This run uses the IHP SG13G2 PDK with a modified .lib file. The gates' delay, capacitance and power values were changed, so the results differ from those of the original IHP SG13G2. The other PDK files (.lef, .gds, wire RC) are unchanged.

--- src/rtl/serializer_ctrl_pkg.sv ---
// Shared types and constants for the vector-to-word serializer sequencer.
package serializer_ctrl_pkg;

  typedef enum logic [1:0] {
    StIdle  = 2'd0,
    StLoad  = 2'd1,
    StShift = 2'd2
  } ser_state_t;

  localparam int unsigned PERF_W = 32;

endpackage

--- src/rtl/serializer_ctrl.sv ---
// Sequences update/shift strobes so each vector streams out as INPUT_SIZE consecutive words.
// Optional perf counters are built when SERIALIZER_CTRL_PERF_EN is defined.
module serializer_ctrl
  import serializer_ctrl_pkg::*;
#(
  parameter int unsigned INPUT_SIZE = 8,
  parameter int unsigned VEC_W      = 16,
  parameter int unsigned IDX_W      = $clog2(INPUT_SIZE)
) (
  input  logic             clk,
  input  logic             rst,
  input  logic             start,
  input  logic [VEC_W-1:0] num_vectors,
  input  logic             in_valid,
  output logic             in_ready,
  output logic             serializer_update,
  output logic             serializer_shift,
  output logic             out_valid,
  output logic [IDX_W-1:0] out_index,
  output logic             out_first,
  output logic             out_last,
  output logic             busy,
  output logic             done
`ifdef SERIALIZER_CTRL_PERF_EN
  ,
  output logic [PERF_W-1:0] perf_active,
  output logic [PERF_W-1:0] perf_bubble
`endif
);

  localparam logic [IDX_W-1:0] LastIdx = IDX_W'(INPUT_SIZE - 1);

  ser_state_t       state_q, state_d;
  logic [IDX_W-1:0] idx_q, idx_d;
  logic [VEC_W-1:0] vectors_left_q, vectors_left_d;
  logic             done_q, done_d;
  logic             last_elem;

  assign last_elem = (idx_q == LastIdx);

  always_comb begin
    state_d           = state_q;
    idx_d             = idx_q;
    vectors_left_d    = vectors_left_q;
    done_d            = 1'b0;
    in_ready          = 1'b0;
    serializer_update = 1'b0;
    serializer_shift  = 1'b0;
    out_valid         = 1'b0;
    out_index         = '0;
    unique case (state_q)
      StIdle: begin
        if (start) begin
          if (num_vectors != '0) begin
            vectors_left_d = num_vectors;
            idx_d          = '0;
            state_d        = StLoad;
          end else begin
            done_d = 1'b1;
          end
        end
      end
      StLoad: begin
        in_ready = 1'b1;
        if (in_valid) begin
          // Serializer passes element 0 straight through on the load cycle.
          serializer_update = 1'b1;
          out_valid         = 1'b1;
          vectors_left_d    = vectors_left_q - VEC_W'(1);
          idx_d             = IDX_W'(1);
          state_d           = StShift;
        end
      end
      StShift: begin
        out_valid        = 1'b1;
        out_index        = idx_q;
        serializer_shift = ~last_elem;
        idx_d            = idx_q + IDX_W'(1);
        if (last_elem) begin
          idx_d = '0;
          if (vectors_left_q == '0) begin
            state_d = StIdle;
            done_d  = 1'b1;
          end else begin
            state_d = StLoad;
          end
        end
      end
      default: state_d = StIdle;
    endcase
  end

  always_ff @(posedge clk) begin
    if (rst) begin
      state_q        <= StIdle;
      idx_q          <= '0;
      vectors_left_q <= '0;
      done_q         <= 1'b0;
    end else begin
      state_q        <= state_d;
      idx_q          <= idx_d;
      vectors_left_q <= vectors_left_d;
      done_q         <= done_d;
    end
  end

  assign out_first = out_valid & (out_index == '0);
  assign out_last  = out_valid & (out_index == LastIdx);
  assign busy      = (state_q != StIdle);
  assign done      = done_q;

`ifdef SERIALIZER_CTRL_PERF_EN
  logic [PERF_W-1:0] perf_active_q, perf_bubble_q;
  logic              start_accepted;

  assign start_accepted = (state_q == StIdle) & start;

  always_ff @(posedge clk) begin
    if (rst || start_accepted) begin
      perf_active_q <= '0;
      perf_bubble_q <= '0;
    end else begin
      if (out_valid && (perf_active_q != '1)) begin
        perf_active_q <= perf_active_q + PERF_W'(1);
      end
      if ((state_q == StLoad) && !in_valid && (perf_bubble_q != '1)) begin
        perf_bubble_q <= perf_bubble_q + PERF_W'(1);
      end
    end
  end

  assign perf_active = perf_active_q;
  assign perf_bubble = perf_bubble_q;
`endif

endmodule

--- config.mk ---
export PLATFORM = ihp-sg13g2
export DESIGN_NAME = serializer_ctrl
export DESIGN_NICKNAME = d
export VERILOG_FILES = /design/src/rtl/serializer_ctrl_pkg.sv /design/src/rtl/serializer_ctrl.sv
export SDC_FILE = /design/constraint.sdc
export NUM_CORES = 1
export LEC_CHECK = 0
export BUFFER_PORTS_ARGS = -buffer_cell sg13g2_buf_2
export CAP_MARGIN = 25
export CORE_UTILIZATION = 53
export CTS_BUF_LIST = sg13g2_buf_8
export CTS_CLUSTER_DIAMETER = 80
export DETAILED_ROUTE_END_ITERATION = 16
export LIB_FILES = /design/modified/sg13g2_stdcell_typ_1p20V_25C.lib
export PLACE_DENSITY = 0.77
export RECOVER_POWER = 100
export SLEW_MARGIN = 25
export SYNTH_ARGS = -nofsm -noshare
export SYNTH_HDL_FRONTEND = slang
export SYNTH_SLANG_ARGS = --single-unit
--- constraint.sdc ---
create_clock -name clk -period 1.8 [get_ports clk]
set_input_delay 0.27 -clock clk [delete_from_list [all_inputs] [get_ports clk]]
set_output_delay 0.27 -clock clk [all_outputs]
set_load 0.01 [all_outputs]
--- ihp-sg13g2_excerpts/config.mk ---
# Excerpt of ihp-sg13g2/config.mk
# A value set with ?= is a default, which the design's own settings replace.
export DONT_USE_CELLS += \
sg13g2_lgcp_1 \
sg13g2_sighold \
sg13g2_slgcp_1 \
sg13g2_dfrbp_2
export IO_PLACER_V ?= Metal2
export IO_PLACER_H ?= Metal3
export CORE_MARGIN ?= 17.5
export PLACE_DENSITY ?= 0.65
export MIN_ROUTING_LAYER    ?= Metal2
export MAX_ROUTING_LAYER    ?= Metal5
--- ihp-sg13g2_excerpts/tech.lef ---
# Excerpt of ihp-sg13g2/lef/sg13g2_tech.lef
LAYER Metal1
  TYPE ROUTING ;
  DIRECTION HORIZONTAL ;
  PITCH 0.42 ;
  WIDTH 0.16 ;
END Metal1
LAYER Metal2
  TYPE ROUTING ;
  DIRECTION VERTICAL ;
  PITCH 0.48 ;
  WIDTH 0.20 ;
END Metal2
LAYER Metal3
  TYPE ROUTING ;
  DIRECTION HORIZONTAL ;
  PITCH 0.42 ;
  WIDTH 0.20 ;
END Metal3
LAYER Metal4
  TYPE ROUTING ;
  DIRECTION VERTICAL ;
  PITCH 0.48 ;
  WIDTH 0.20 ;
END Metal4
LAYER Metal5
  TYPE ROUTING ;
  DIRECTION HORIZONTAL ;
  PITCH 0.42 ;
  WIDTH 0.20 ;
END Metal5
# Excerpt of ihp-sg13g2/lef/sg13g2_stdcell.lef
SITE CoreSite
  CLASS CORE ;
  SIZE 0.48 BY 3.78 ;
END CoreSite
--- ihp-sg13g2_excerpts/setRC.tcl ---
# Excerpt of ihp-sg13g2/setRC.tcl
# kohm/um and pF/um, for estimates until the routed wires are extracted.
set_layer_rc -layer Metal2 -resistance 2.53519E-03 -capacitance 1.69121E-04
set_layer_rc -layer Metal3 -resistance 1.54329E-03 -capacitance 1.82832E-04
set_layer_rc -layer Metal4 -resistance 6.31424E-04 -capacitance 1.66454E-04
set_layer_rc -layer Metal5 -resistance 6.84051E-04 -capacitance 8.57431E-05
set_wire_rc -signal -resistance 2.07259E-03 -capacitance 1.73072E-04
set_wire_rc -clock -resistance 2.48603E-03 -capacitance 1.44812E-04
--- ihp-sg13g2_excerpts/modified/cells.lib ---
/* modified .lib: these are not the original PDK's values */
/* An excerpt, not the whole library; the values are the modified ones that the flow read. Cells:
   for some kinds of gate, the type with the most instances after synthesis. It also covers part of
   the worst setup path after layout. Delay tables are given for some arcs of that path, cut to the
   rows and columns near its slews and loads. Further tables are examples, with their first few
   index points only. Everything else is left out. */
/* /design/modified/sg13g2_stdcell_typ_1p20V_25C.lib (modified) */
library (sg13g2_stdcell_typ_1p20V_25C) {
  delay_model : table_lookup;
  capacitive_load_unit (1,pf);
  leakage_power_unit : "1pW";
  time_unit : "1ns";
  voltage_unit : "1V";
  input_threshold_pct_fall : 50;
  input_threshold_pct_rise : 50;
  nom_voltage : 1.2;
  output_threshold_pct_fall : 50;
  output_threshold_pct_rise : 50;
  slew_lower_threshold_pct_fall : 20;
  slew_lower_threshold_pct_rise : 20;
  slew_upper_threshold_pct_fall : 80;
  slew_upper_threshold_pct_rise : 80;
  power_lut_template (POWER_7x7ds1) {
    variable_1 : input_transition_time;
    variable_2 : total_output_net_capacitance;
  }
  lu_table_template (TIMING_DELAY_7x7ds1) {
    variable_1 : input_net_transition;
    variable_2 : total_output_net_capacitance;
  }
  power_lut_template (passive_POWER_7x1ds1) {
    variable_1 : input_transition_time;
  }
  cell (sg13g2_a21oi_1) {
    area : 9.072;
    cell_leakage_power : 143.096;
    pin (Y) {
      direction : "output";
      function : "!((A1*A2)+B1)";
      max_capacitance : 0.3;
      timing () {
        related_pin : "A2";
        timing_sense : negative_unate;
        timing_type : combinational;
        cell_fall (TIMING_DELAY_7x7ds1) {
          index_1 ("0.3294, 0.6408");
          index_2 ("0.001, 0.0234");
          values ( \
            "0.111897, 0.248194", \
            "0.145912, 0.327582" \
          );
        }
      }
      internal_power () {
        related_pin : "B1";
        rise_power (POWER_7x7ds1) {
          index_1 ("0.0186, 0.0966, 0.174");
          index_2 ("0.001, 0.0234, 0.039");
          values ( \
            "0.00174178, 0.0020893, 0.00205724", \
            "0.00169561, 0.00189601, 0.00193331", \
            "0.00181521, 0.00183655, 0.00188277" \
          );
        }
      }
    }
    pin (A1) {
      direction : "input";
      capacitance : 0.00280295;
      rise_capacitance : 0.00277691;
      fall_capacitance : 0.00282899;
    }
    pin (A2) {
      direction : "input";
      capacitance : 0.00283603;
      rise_capacitance : 0.00287911;
      fall_capacitance : 0.00279294;
    }
    pin (B1) {
      direction : "input";
      capacitance : 0.00267681;
      rise_capacitance : 0.00274238;
      fall_capacitance : 0.00261124;
    }
  }
  cell (sg13g2_and2_1) {
    area : 9.072;
    cell_leakage_power : 207.791;
    pin (X) {
      direction : "output";
      function : "(A*B)";
      max_capacitance : 0.3;
      timing () {
        related_pin : "A";
        timing_sense : positive_unate;
        timing_type : combinational;
        cell_rise (TIMING_DELAY_7x7ds1) {
          index_1 ("0.0186, 0.0966");
          index_2 ("0.001, 0.0234");
          values ( \
            "0.0603307, 0.122925", \
            "0.0896234, 0.153103" \
          );
        }
      }
    }
    pin (A) {
      direction : "input";
      capacitance : 0.00231373;
      rise_capacitance : 0.00231538;
      fall_capacitance : 0.00231207;
    }
    pin (B) {
      direction : "input";
      capacitance : 0.00230787;
      rise_capacitance : 0.00235644;
      fall_capacitance : 0.00225929;
    }
  }
  cell (sg13g2_buf_1) {
    area : 7.2576;
    cell_leakage_power : 135.69;
    pin (X) {
      direction : "output";
      function : "A";
      max_capacitance : 0.3;
      timing () {
        related_pin : "A";
        timing_sense : positive_unate;
        timing_type : combinational;
        cell_rise (TIMING_DELAY_7x7ds1) {
          index_1 ("0.0186, 0.0966, 0.174");
          index_2 ("0.001, 0.0234, 0.039");
          values ( \
            "0.056162, 0.130306, 0.179547", \
            "0.093761, 0.168628, 0.217949", \
            "0.11728, 0.19298, 0.242208" \
          );
        }
      }
    }
    pin (A) {
      direction : "input";
      capacitance : 0.00226339;
      rise_capacitance : 0.00229273;
      fall_capacitance : 0.00223405;
    }
  }
  cell (sg13g2_dfrbpq_1) {
    area : 48.9888;
    cell_leakage_power : 1031.24;
    pin (Q) {
      direction : "output";
      function : "IQ";
      max_capacitance : 0.3;
      timing () {
        related_pin : "CLK";
        timing_sense : non_unate;
        timing_type : rising_edge;
        cell_fall (TIMING_DELAY_7x7ds1) {
          index_1 ("0.0186, 0.0966");
          index_2 ("0.001, 0.0234, 0.039");
          values ( \
            "0.195942, 0.26558, 0.309538", \
            "0.243705, 0.313503, 0.357636" \
          );
        }
      }
    }
    pin (CLK) {
      direction : "input";
      capacitance : 0.0034344;
      rise_capacitance : 0.00368199;
      fall_capacitance : 0.00314555;
      internal_power () {
        rise_power (passive_POWER_7x1ds1) {
          index_1 ("0.0186, 0.0966, 0.174");
          values ( \
            "0.0115991, 0.0111935, 0.0112212" \
          );
        }
      }
    }
    pin (D) {
      direction : "input";
      capacitance : 0.00176033;
      rise_capacitance : 0.00174782;
      fall_capacitance : 0.00177285;
    }
    pin (RESET_B) {
      direction : "input";
      capacitance : 0.00630746;
      rise_capacitance : 0.00631977;
      fall_capacitance : 0.00629719;
    }
    ff (IQ,IQN) {
      clear : "RESET_B'";
      clocked_on : "CLK";
      next_state : "D";
    }
  }
  cell (sg13g2_inv_1) {
    area : 5.4432;
    cell_leakage_power : 91.3546;
    pin (Y) {
      direction : "output";
      function : "!(A)";
      max_capacitance : 0.3;
      timing () {
        related_pin : "A";
        timing_sense : negative_unate;
        timing_type : combinational;
        cell_rise (TIMING_DELAY_7x7ds1) {
          index_1 ("0.0186, 0.0966");
          index_2 ("0.001, 0.0234");
          values ( \
            "0.0265285, 0.109517", \
            "0.0513851, 0.164319" \
          );
        }
      }
    }
    pin (A) {
      direction : "input";
      capacitance : 0.0030395;
      rise_capacitance : 0.00309435;
      fall_capacitance : 0.00298465;
    }
  }
  cell (sg13g2_mux2_2) {
    area : 19.9584;
    cell_leakage_power : 510.332;
    pin (X) {
      direction : "output";
      function : "(!S*A0)+(S*A1)";
      max_capacitance : 0.6;
      timing () {
        related_pin : "A0";
        timing_sense : positive_unate;
        timing_type : combinational;
        cell_rise (TIMING_DELAY_7x7ds1) {
          index_1 ("0.0186, 0.0966");
          index_2 ("0.001, 0.0468, 0.078");
          values ( \
            "0.117915, 0.219768, 0.277686", \
            "0.167273, 0.269712, 0.327534" \
          );
        }
      }
    }
    pin (A0) {
      direction : "input";
      capacitance : 0.00340966;
      rise_capacitance : 0.00345821;
      fall_capacitance : 0.0033611;
    }
    pin (A1) {
      direction : "input";
      capacitance : 0.00353658;
      rise_capacitance : 0.0035853;
      fall_capacitance : 0.00348786;
    }
    pin (S) {
      direction : "input";
      capacitance : 0.00620188;
      rise_capacitance : 0.00625898;
      fall_capacitance : 0.00614477;
    }
  }
  cell (sg13g2_nand2_1) {
    area : 7.2576;
    cell_leakage_power : 139.742;
    pin (Y) {
      direction : "output";
      function : "!(A*B)";
      max_capacitance : 0.3;
      timing () {
        related_pin : "A";
        timing_sense : negative_unate;
        timing_type : combinational;
        cell_rise (TIMING_DELAY_7x7ds1) {
          index_1 ("0.0186, 0.0966");
          index_2 ("0.001, 0.0234, 0.039");
          values ( \
            "0.0249898, 0.0955463, 0.143106", \
            "0.0480762, 0.142464, 0.19172" \
          );
        }
      }
    }
    pin (A) {
      direction : "input";
      capacitance : 0.00334768;
      rise_capacitance : 0.00339606;
      fall_capacitance : 0.0032993;
    }
    pin (B) {
      direction : "input";
      capacitance : 0.00345462;
      rise_capacitance : 0.00359139;
      fall_capacitance : 0.00331783;
    }
  }
  cell (sg13g2_nor2_1) {
    area : 7.2576;
    cell_leakage_power : 148.433;
    pin (Y) {
      direction : "output";
      function : "!(A+B)";
      max_capacitance : 0.3;
    }
    pin (A) {
      direction : "input";
      capacitance : 0.00328393;
      rise_capacitance : 0.00325315;
      fall_capacitance : 0.00331471;
    }
    pin (B) {
      direction : "input";
      capacitance : 0.00315258;
      rise_capacitance : 0.00323219;
      fall_capacitance : 0.00307297;
    }
  }
  cell (sg13g2_nor4_2) {
    area : 21.7728;
    pin (Y) {
      direction : "output";
      function : "!(A+B+C+D)";
      max_capacitance : 0.6;
      timing () {
        related_pin : "B";
        timing_sense : negative_unate;
        timing_type : combinational;
        cell_rise (TIMING_DELAY_7x7ds1) {
          index_1 ("0.0186, 0.0966, 0.174, 0.3294");
          index_2 ("0.001, 0.0468");
          values ( \
            "0.178755, 0.640431", \
            "0.221377, 0.685285", \
            "0.249117, 0.720959", \
            "0.287339, 0.788604" \
          );
        }
      }
    }
    pin (A) {
      direction : "input";
      capacitance : 0.00621959;
      rise_capacitance : 0.00614774;
      fall_capacitance : 0.00629143;
    }
    pin (B) {
      direction : "input";
      capacitance : 0.00617453;
      rise_capacitance : 0.00615579;
      fall_capacitance : 0.00619326;
    }
    pin (C) {
      direction : "input";
      capacitance : 0.00612582;
      rise_capacitance : 0.00615616;
      fall_capacitance : 0.00609549;
    }
    pin (D) {
      direction : "input";
      capacitance : 0.00597669;
      rise_capacitance : 0.00617617;
      fall_capacitance : 0.0057772;
    }
  }
  cell (sg13g2_o21ai_1) {
    area : 9.072;
    cell_leakage_power : 278.608;
    pin (Y) {
      direction : "output";
      function : "!((A1+A2)*B1)";
      max_capacitance : 0.3;
      timing () {
        related_pin : "A1";
        timing_sense : negative_unate;
        timing_type : combinational;
        cell_rise (TIMING_DELAY_7x7ds1) {
          index_1 ("0.0186, 0.0966");
          index_2 ("0.001, 0.0234, 0.039");
          values ( \
            "0.104941, 0.351094, 0.519645", \
            "0.149697, 0.40197, 0.570965" \
          );
        }
      }
      internal_power () {
        related_pin : "B1";
        rise_power (POWER_7x7ds1) {
          index_1 ("0.0186, 0.0966");
          index_2 ("0.001, 0.0234");
          values ( \
            "0.00136365, 0.00177718", \
            "0.00124016, 0.00158713" \
          );
        }
      }
    }
    pin (A1) {
      direction : "input";
      capacitance : 0.00418072;
      rise_capacitance : 0.00429558;
      fall_capacitance : 0.00406586;
    }
    pin (A2) {
      direction : "input";
      capacitance : 0.00414234;
      rise_capacitance : 0.00437415;
      fall_capacitance : 0.00391054;
    }
    pin (B1) {
      direction : "input";
      capacitance : 0.00397994;
      rise_capacitance : 0.00409153;
      fall_capacitance : 0.00386835;
    }
  }
  cell (sg13g2_or2_1) {
    area : 9.072;
    cell_leakage_power : 194.173;
    pin (X) {
      direction : "output";
      function : "(A+B)";
      max_capacitance : 0.3;
      timing () {
        related_pin : "A";
        timing_sense : positive_unate;
        timing_type : combinational;
        cell_rise (TIMING_DELAY_7x7ds1) {
          index_1 ("0.0966, 0.174, 0.3294");
          index_2 ("0.001, 0.0234");
          values ( \
            "0.117848, 0.201635", \
            "0.148046, 0.232929", \
            "0.191757, 0.279028" \
          );
        }
      }
    }
    pin (A) {
      direction : "input";
      capacitance : 0.00306125;
      rise_capacitance : 0.00304953;
      fall_capacitance : 0.00307296;
    }
    pin (B) {
      direction : "input";
      capacitance : 0.00284843;
      rise_capacitance : 0.00291271;
      fall_capacitance : 0.00278413;
    }
  }
  cell (sg13g2_or4_1) {
    area : 14.5152;
    pin (X) {
      direction : "output";
      function : "(A+B+C+D)";
      max_capacitance : 0.3;
      timing () {
        related_pin : "A";
        timing_sense : positive_unate;
        timing_type : combinational;
        cell_fall (TIMING_DELAY_7x7ds1) {
          index_1 ("0.0966, 0.174");
          index_2 ("0.001, 0.0234");
          values ( \
            "0.267763, 0.377315", \
            "0.291563, 0.401903" \
          );
        }
      }
    }
    pin (A) {
      direction : "input";
      capacitance : 0.00320893;
      rise_capacitance : 0.00322526;
      fall_capacitance : 0.0031926;
    }
    pin (B) {
      direction : "input";
      capacitance : 0.00309647;
      rise_capacitance : 0.00313999;
      fall_capacitance : 0.00305295;
    }
    pin (C) {
      direction : "input";
      capacitance : 0.00305584;
      rise_capacitance : 0.00311906;
      fall_capacitance : 0.00299264;
    }
    pin (D) {
      direction : "input";
      capacitance : 0.00295404;
      rise_capacitance : 0.00308335;
      fall_capacitance : 0.00282473;
    }
  }
  cell (sg13g2_tiehi) {
    area : 7.2576;
    cell_leakage_power : 152.133;
    pin (L_HI) {
      direction : "output";
      function : "1";
    }
  }
}
# results with the modified .lib
After elaboration in Yosys (flattened, before gate mapping)
Index checks and enable logic that the tools add are counted.
{"block": "word_totals", "ff_bits": 22, "in_bits": 20, "out_inout_bits": 11, "elab_cells": 53}
{"block": "classes", "addsub": 2, "n_eq_ne": 8, "n_mux": 26, "n_bitwise": 3, "n_reduce_logical": 10}
{"op": "2-to-1 mux 16 bit", "n": 3}
{"op": "case mux 16 bit (2 select lines)", "n": 1}
{"op": "logical NOT 16 bit", "n": 1}
{"op": "nonzero test 16 bit", "n": 1}
{"op": "subtractor 16 x 1 -> 16 bit (second input constant)", "n": 1}
{"op": "2-to-1 mux 3 bit", "n": 5}
{"op": "AND reduction 4 bit", "n": 3}
{"op": "2-to-1 mux 1 bit", "n": 9}
{"op": "case mux 3 bit (3 select lines)", "n": 1}
{"op": "2-to-1 mux 2 bit", "n": 4}
{"op": "!= test 2 bit (second input constant)", "n": 4}
{"op": "equality test 3 bit (second input constant)", "n": 2}
{"op": "case mux 2 bit (3 select lines)", "n": 1}
{"op": "case mux 1 bit (2 select lines)", "n": 2}
{"op": "nonzero test 2 bit", "n": 2}
{"op": "adder 3 x 1 -> 3 bit (second input constant)", "n": 1}
{"op": "logical NOT 3 bit", "n": 1}
{"op": "nonzero test 3 bit", "n": 1}
{"op": "bitwise AND 1 bit", "n": 2}
{"op": "equality test 2 x 1 -> 1 bit (second input constant)", "n": 1}
{"op": "equality test 2 bit (second input constant)", "n": 1}
{"op": "logical NOT 2 bit", "n": 1}
{"op": "inverter 1 bit", "n": 1}

Depth between registers and ports, before layout
{"block": "logic_depth", "ltp_word": 4, "ltp_mapped": 8, "mapped_depth_nobuf": 5}

Worst setup path after synthesis
No wires, ideal clock.
{"block": "synth_timing", "path_type": "reg-to-reg", "startpoint": "reg state_q[1]", "endpoint": "reg vectors_left_q[11]", "setup_ps": 156, "arrival_time_ps": 1547, "t_required_ps": 1644, "slack_ps": 97, "path_stages_with_launch": 7, "path_buffers": 1, "period_less_slack_ps": 1703, "cell_sequence": "dfrbpq_1 buf_16 nor4_2 nand2_2 o21ai_1 nor3_1 or2_1"}
{"block": "synth_via", "elab_chain_len": 3, "word_cells_on_any_way": 8, "classes_between": "eq/ne (4); mux (1); reduce/logical (3)"}
{"item": "start: declaration", "line_no": "serializer_ctrl.sv:33", "rtl": "ser_state_t state_q, state_d;"}
{"item": "start signal: assignment", "line_no": "serializer_ctrl.sv:95", "rtl": "state_q <= StIdle;"}
{"item": "start signal: assignment", "line_no": "serializer_ctrl.sv:100", "rtl": "state_q <= state_d;"}
{"item": "equality test 2 x 1 -> 1 bit / logical NOT 2 bit (equally long branches)", "line_no": "serializer_ctrl.sv:51", "rtl": "unique case (state_q)"}
{"item": "!= test 2 bit (no line) / nonzero test 2 bit (equally long branches)"}
{"item": "AND reduction 4 bit (no line)"}
{"item": "end signal: assignment", "line_no": "serializer_ctrl.sv:102", "rtl": "vectors_left_q <= vectors_left_d;"}
{"item": "end: declaration", "line_no": "serializer_ctrl.sv:35", "rtl": "logic [VEC_W-1:0] vectors_left_q, vectors_left_d;"}
Several ways; a longest one is shown, not always the timed one.
A chain may end at the register's enable or synchronous reset.

Final worst setup path
{"block": "layout_timing", "startpoint": "reg vectors_left_q[8]", "endpoint": "reg vectors_left_q[11]"}
{"block": "layout_via", "elab_chain_len": 3}
{"item": "subtractor 16 x 1 -> 16 bit", "line_no": "serializer_ctrl.sv:69", "rtl": "vectors_left_d = vectors_left_q - VEC_W'(1);"}
{"item": "2-to-1 mux 16 bit", "line_no": "serializer_ctrl.sv:65", "rtl": "if (in_valid) begin"}
{"item": "case mux 16 bit (2 select lines)", "line_no": "serializer_ctrl.sv:51"}
Every way passes these cells. The select of a mux whose other input is x is not followed.

The excerpt's cells in the synthesized netlist
{"lib_cell": "a21oi_1", "n": 25, "area_um2": 226.8}
{"lib_cell": "o21ai_1", "n": 25, "area_um2": 226.8}
{"lib_cell": "dfrbpq_1", "n": 22, "area_um2": 1077.8}
{"lib_cell": "nand2_1", "n": 13, "area_um2": 94.3}
{"lib_cell": "inv_1", "n": 13, "area_um2": 70.8}
{"lib_cell": "nor2_1", "n": 9, "area_um2": 65.3}
{"lib_cell": "nor4_2", "n": 6, "area_um2": 130.6}
{"lib_cell": "and2_1", "n": 6, "area_um2": 54.4}
{"lib_cell": "buf_1", "n": 6, "area_um2": 43.5}
{"lib_cell": "or2_1", "n": 4, "area_um2": 36.3}
{"lib_cell": "or4_1", "n": 3, "area_um2": 43.5}
{"lib_cell": "mux2_2", "n": 1, "area_um2": 20.0}
{"lib_cell": "tiehi", "n": 1, "area_um2": 7.3}
{"lib_cell": "types not in the excerpt (19)", "n": 64, "area_um2": 792.8}
{"lib_cell": "all cells", "n": 198, "area_um2": 2890.2}

Cell delays on the worst setup path of the routed design
Loads are pin plus wire capacitance. Wire resistance can move a delay away from a plain table lookup.
{"block": "layout_launch", "path_type": "reg-to-reg", "launch_clk_at_ns": 0.1628}
{"lib_cell": "dfrbpq_1", "pins": "CLK to Q", "edges": "rise to fall", "input_wire_delay_ns": 0.0000, "input_slew_ns": 0.0312, "fanout": 5, "load_cap_pF": 0.0230, "cell_delay_ns": 0.2720, "out_arrival_ns": 0.4348}
{"lib_cell": "or4_1", "pins": "A to X", "edges": "fall to fall", "input_wire_delay_ns": 0.0002, "input_slew_ns": 0.0979, "fanout": 3, "load_cap_pF": 0.0178, "cell_delay_ns": 0.3502, "out_arrival_ns": 0.7852}
{"lib_cell": "nor4_2", "pins": "B to Y", "edges": "fall to rise", "input_wire_delay_ns": 0.0003, "input_slew_ns": 0.1154, "fanout": 3, "load_cap_pF": 0.0179, "cell_delay_ns": 0.3996, "out_arrival_ns": 1.1851}
{"lib_cell": "a21oi_1", "pins": "A2 to Y", "edges": "rise to fall", "input_wire_delay_ns": 0.0002, "input_slew_ns": 0.3525, "fanout": 1, "load_cap_pF": 0.0037, "cell_delay_ns": 0.1315, "out_arrival_ns": 1.3168}
{"lib_cell": "nor3_1", "pins": "C to Y", "edges": "fall to rise", "input_wire_delay_ns": 0.0000, "input_slew_ns": 0.0782, "fanout": 1, "load_cap_pF": 0.0066, "cell_delay_ns": 0.2098, "out_arrival_ns": 1.5266}
{"lib_cell": "or2_1", "pins": "A to X", "edges": "rise to rise", "input_wire_delay_ns": 0.0001, "input_slew_ns": 0.2194, "fanout": 1, "load_cap_pF": 0.0041, "cell_delay_ns": 0.1727, "out_arrival_ns": 1.6993}
{"block": "layout_capture", "arrival_time_ns": 1.6993, "t_required_ns": 1.8124, "slack_ns": 0.1131}

# results with the modified .lib
==> impl_table.tex <==
\begin{tabular}{lr}
\hline
Metric & Value \\
\hline
\multicolumn{2}{l}{\textbf{Clock network}} \\
Number of buffers added by the clock tree synthesis step & 5 \\
Clock latency on the worst-skew pair & roughly 0.17 ns \\
Number of levels in the clock H-tree & 2 \\
Number of clock sinks & 22 \\
Number of resized instances in the post-cts repair step & 0 \\
Clock tree from TritonCTS & built \\
CTS Root Cell & sg13g2\_buf\_8 \\
Clock Path Buffers & 2 \\
Worst-path clk slew & 0.03 ns \\
\multicolumn{2}{l}{\textbf{STA}} \\
Max-slew headroom at the worst pin & a little under nine tenths \\
Max Slew Vio Count & 0 \\
Top achievable clock speed & between 500 and 600 MHz \\
Final worst setup slack & between 0.1 and 0.15 ns \\
Period utilisation layout & between 90\% and 100\% \\
Setup repair after global routing missed its margin & no \\
Pins over their fanout limit & 0 \\
Worst setup skew after layout & between 0.003 and 0.004 ns \\
Slew at the pin closest to its max-slew limit & between 0.3 and 0.4 ns \\
Hold Fails Final Rpt & 0 \\
Final setup vio count & 0 \\
Final worst path period need & 1.69 ns \\
Worst slack on hold paths & $\sim$0.32 ns \\
Sum of negative setup slack & 0 ns \\
\multicolumn{2}{l}{\textbf{Routing}} \\
Wire length on Metal3 & 2610 um \\
Detailed-routing wirelength on Metal2 & roughly 3300 um \\
Detailed Route Iter0 Violations & 136 \\
Number of vias per cell & about 6.1 \\
Metal4 Wirelength & 175 um \\
Drt first pass iters & 4 \\
DRC Markers & 0 \\
Vias & $\sim$1.7k \\
Antenna Nets Post-Route & 0 \\
Routed wire per std cell & about 22 um \\
Wire length reported by the detailed router & 6110 um \\
\multicolumn{2}{l}{\textbf{Setup path}} \\
Length in cells of the worst reg-to-reg path & 5 \\
Reg2Reg Setup Slack & between 0.1 and 0.15 ns \\
Classification of the worst setup path & reg -> reg \\
End of the critical path & vectors\_left\_q[11]\$\_SDFFE\_PP0P\_ \\
Startpoint class of the critical path & flop \\
Startpoint of the worst register-to-register path & vectors\_left\_q[8]\$\_SDFFE\_PP0P\_ \\
Capture point of the worst reg-to-reg path & vectors\_left\_q[11]\$\_SDFFE\_PP0P\_ \\
Critical path required time & about 1.8 ns \\
Crit. End Element & flop \\
Crit path from & vectors\_left\_q[8]\$\_SDFFE\_PP0P\_ \\
Data arrival time at the worst-slack endpoint & approximately 1.7 ns \\
CP Max Fanout & 5 \\
\multicolumn{2}{l}{\textbf{GRT}} \\
Vias in the first global route & between 1.5k and 2k \\
Global-route congestion overflow total & 0 \\
Initial antenna violation count & 0 \\
Overall routing resource usage & 7.36\% \\
Wire length of the first global-routing pass & $\sim$10000 um \\
Pin count of the biggest net entering global routing & 9 \\
\multicolumn{2}{l}{\textbf{Final layout}} \\
Utilization after layout & 65.8\% \\
Final design instance area without fill & approximately 3500 sq um \\
Area growth, synth to finish & 20.0\% \\
Number of filler instances in the final layout & 288 \\
Area of the multi-input gates & about 1600 sq um \\
Total inserted antenna cells & 0 \\
Share of cells above drive strength 1 & between 10 and 15\% \\
Post-route insts no fill & roughly 270 \\
Nets@finish & roughly 290 \\
Storage cell area & 1080 sq um \\
\multicolumn{2}{l}{\textbf{Placement}} \\
Dpl cell area & between 3000 and 4000 sq um \\
Count of buffers from port buffering & 30 \\
Setup slack after placement & around 0.085 ns \\
Routability congestion estimate from global placement & between 0.5 and 0.6 \\
HPWL reported at the end of detailed placement & 4930 um \\
Placed insts & approximately 260 \\
\multicolumn{2}{l}{\textbf{Die}} \\
Area of the die & around 12000 sq um \\
Starting density of the core & a little over half \\
Number of well-tap cells placed & 0 \\
Top-level I/O count & 31 \\
Die height & between 100 and 150 um \\
Floorplan core area & around 5300 sq um \\
Core Rows & 19 \\
Die Span X & roughly 110 um \\
\multicolumn{2}{l}{\textbf{Flow run}} \\
Number of max-cap violations & 0 \\
\multicolumn{2}{l}{\textbf{Synth}} \\
Leading post-synthesis cells by cell area & sg13g2\_dfrbpq\_1, sg13g2\_a21oi\_1, sg13g2\_o21ai\_1 \\
Proportion of netlist area held by the largest area contributor & about 37\% \\
Cell taking the most area after synthesis & sg13g2\_dfrbpq\_1 \\
Sequential-to-total area share from yosys stat & a little under two fifths \\
Total number of yosys warnings & 1 \\
Number of distinct library cells after synthesis & 32 \\
Ys flop type & sg13g2\_dfrbpq\_1 \\
Cell area after synthesis & 2890 sq um \\
Synthesis-stage register bit count & 22 \\
Synth Area per Inst & roughly 15 sq um \\
Cells after synthesis & slightly below 200 \\
Leading cell types by count after synthesis & sg13g2\_a21oi\_1, sg13g2\_o21ai\_1, sg13g2\_dfrbpq\_1 \\
\multicolumn{2}{l}{\textbf{Worst hold path}} \\
Worst Min Path Start & rst \\
Hold/Removal Path Class & in -> reg \\
\multicolumn{2}{l}{\textbf{Power}} \\
Static Leak & slightly below 300 nW \\
Worst VDD drop & about 2.7 mV \\
Final total power & about 1.5 mW \\
Cell area power density & 419 nW/um\^{}2 \\
\multicolumn{2}{l}{\textbf{Status}} \\
Status & finished clean \\
\hline
\end{tabular}
==> layout make-up <==
cell class	count	area share, %
sequential	22	31.1
multi-input combinational	151	45.2
tie	22	4.60
clock inverter	2	0.314
timing repair buffer	58	13.3
clock buffer	5	3.40
inverter	13	2.04
==> cells by family (layout without fill, tap and decap cells) <==
kind of cell,Yosys count,after routing,synth area share (%)
other,1,22,0.251
multiplexers,2,2,1.32
AO/OA/AOI/OAI,66,66,23.2
AND/OR/NAND/NOR,83,83,29.8
buffers and inverters,24,78,8.16
flip-flops,22,22,37.3
==> report_power, final <==
group	internal (mW)	switching, mW
clock network	0.159	0.136
registers	0.773	0.0389
logic	0.124	0.222
total	1.06	0.397
==> what timing repair did <==
item                                    4_1_cts  5_1_grt
hold buffers                                  0        0
setup buffers                                 0        2
endpoints found under the setup margin        0        4
==> layer usage <==
layer / vias up / GRT usage, % / share of wire (%)
Metal1: 866 / - / -
Metal2: 770 / 19.8 / 54
Metal3: 35 / 10.8 / 43
Metal4: 0 / 0 / 2.9
Metal5: - / 0 / 0
==> sequential cells by signal, indices dropped and copies added (netlist names) <==
signal          count
done                1
vectors_left_q     16
state_q             2
idx_q               3
==> worst min-delay path by stage <==
stage	end	slack (ns)	cells past startpoint
5_1_grt	state_q[1]$_SDFFE_PP0P_	0.32	2
3_5_place_dp	vectors_left_q[7]$_SDFFE_PP0P_	0.39	2
3_3_place_gp	vectors_left_q[7]$_SDFFE_PP0P_	0.39	2
6_report	state_q[1]$_SDFFE_PP0P_	0.32	2
2_1_floorplan	vectors_left_q[14]$_SDFFE_PP0P_	0.37	2
4_1_cts	state_q[1]$_SDFFE_PP0P_	0.31	2
==> cells in the final DEF (no fill, tap or decap) <==
master           instances
sg13g2_mux2_1            1
sg13g2_nand3b_1          3
sg13g2_a22oi_1           3
sg13g2_or3_1             1
sg13g2_or4_1             3
sg13g2_nand3_1           5
sg13g2_and3_1            3
sg13g2_buf_2            23
sg13g2_nor4_2            6
sg13g2_a221oi_1         10
sg13g2_buf_1            35
sg13g2_a21oi_1          25
sg13g2_o21ai_1          25
sg13g2_inv_1            15
sg13g2_nor2b_1           2
sg13g2_nor2_1            9
sg13g2_buf_8             5
sg13g2_nor4_1            2
sg13g2_a21o_1            3
sg13g2_or2_1             4
sg13g2_mux2_2            1
sg13g2_and2_1            6
sg13g2_nand2b_2          1
sg13g2_nand2_2           1
sg13g2_nor3_1            8
sg13g2_nand2b_1         11
sg13g2_nand4_1           3
sg13g2_tiehi            22
sg13g2_dfrbpq_1         22
sg13g2_nand2_1          13
sg13g2_nor3_2            2
==> worst max-delay path, stage by stage (launching register included) <==
cell	delay, ns
sg13g2_dfrbpq_1	0.27
sg13g2_or4_1	0.35
sg13g2_nor4_2	0.40
sg13g2_a21oi_1	0.13
sg13g2_nor3_1	0.21
sg13g2_or2_1	0.17
Note: power is estimated with default switching activity, not from simulation.
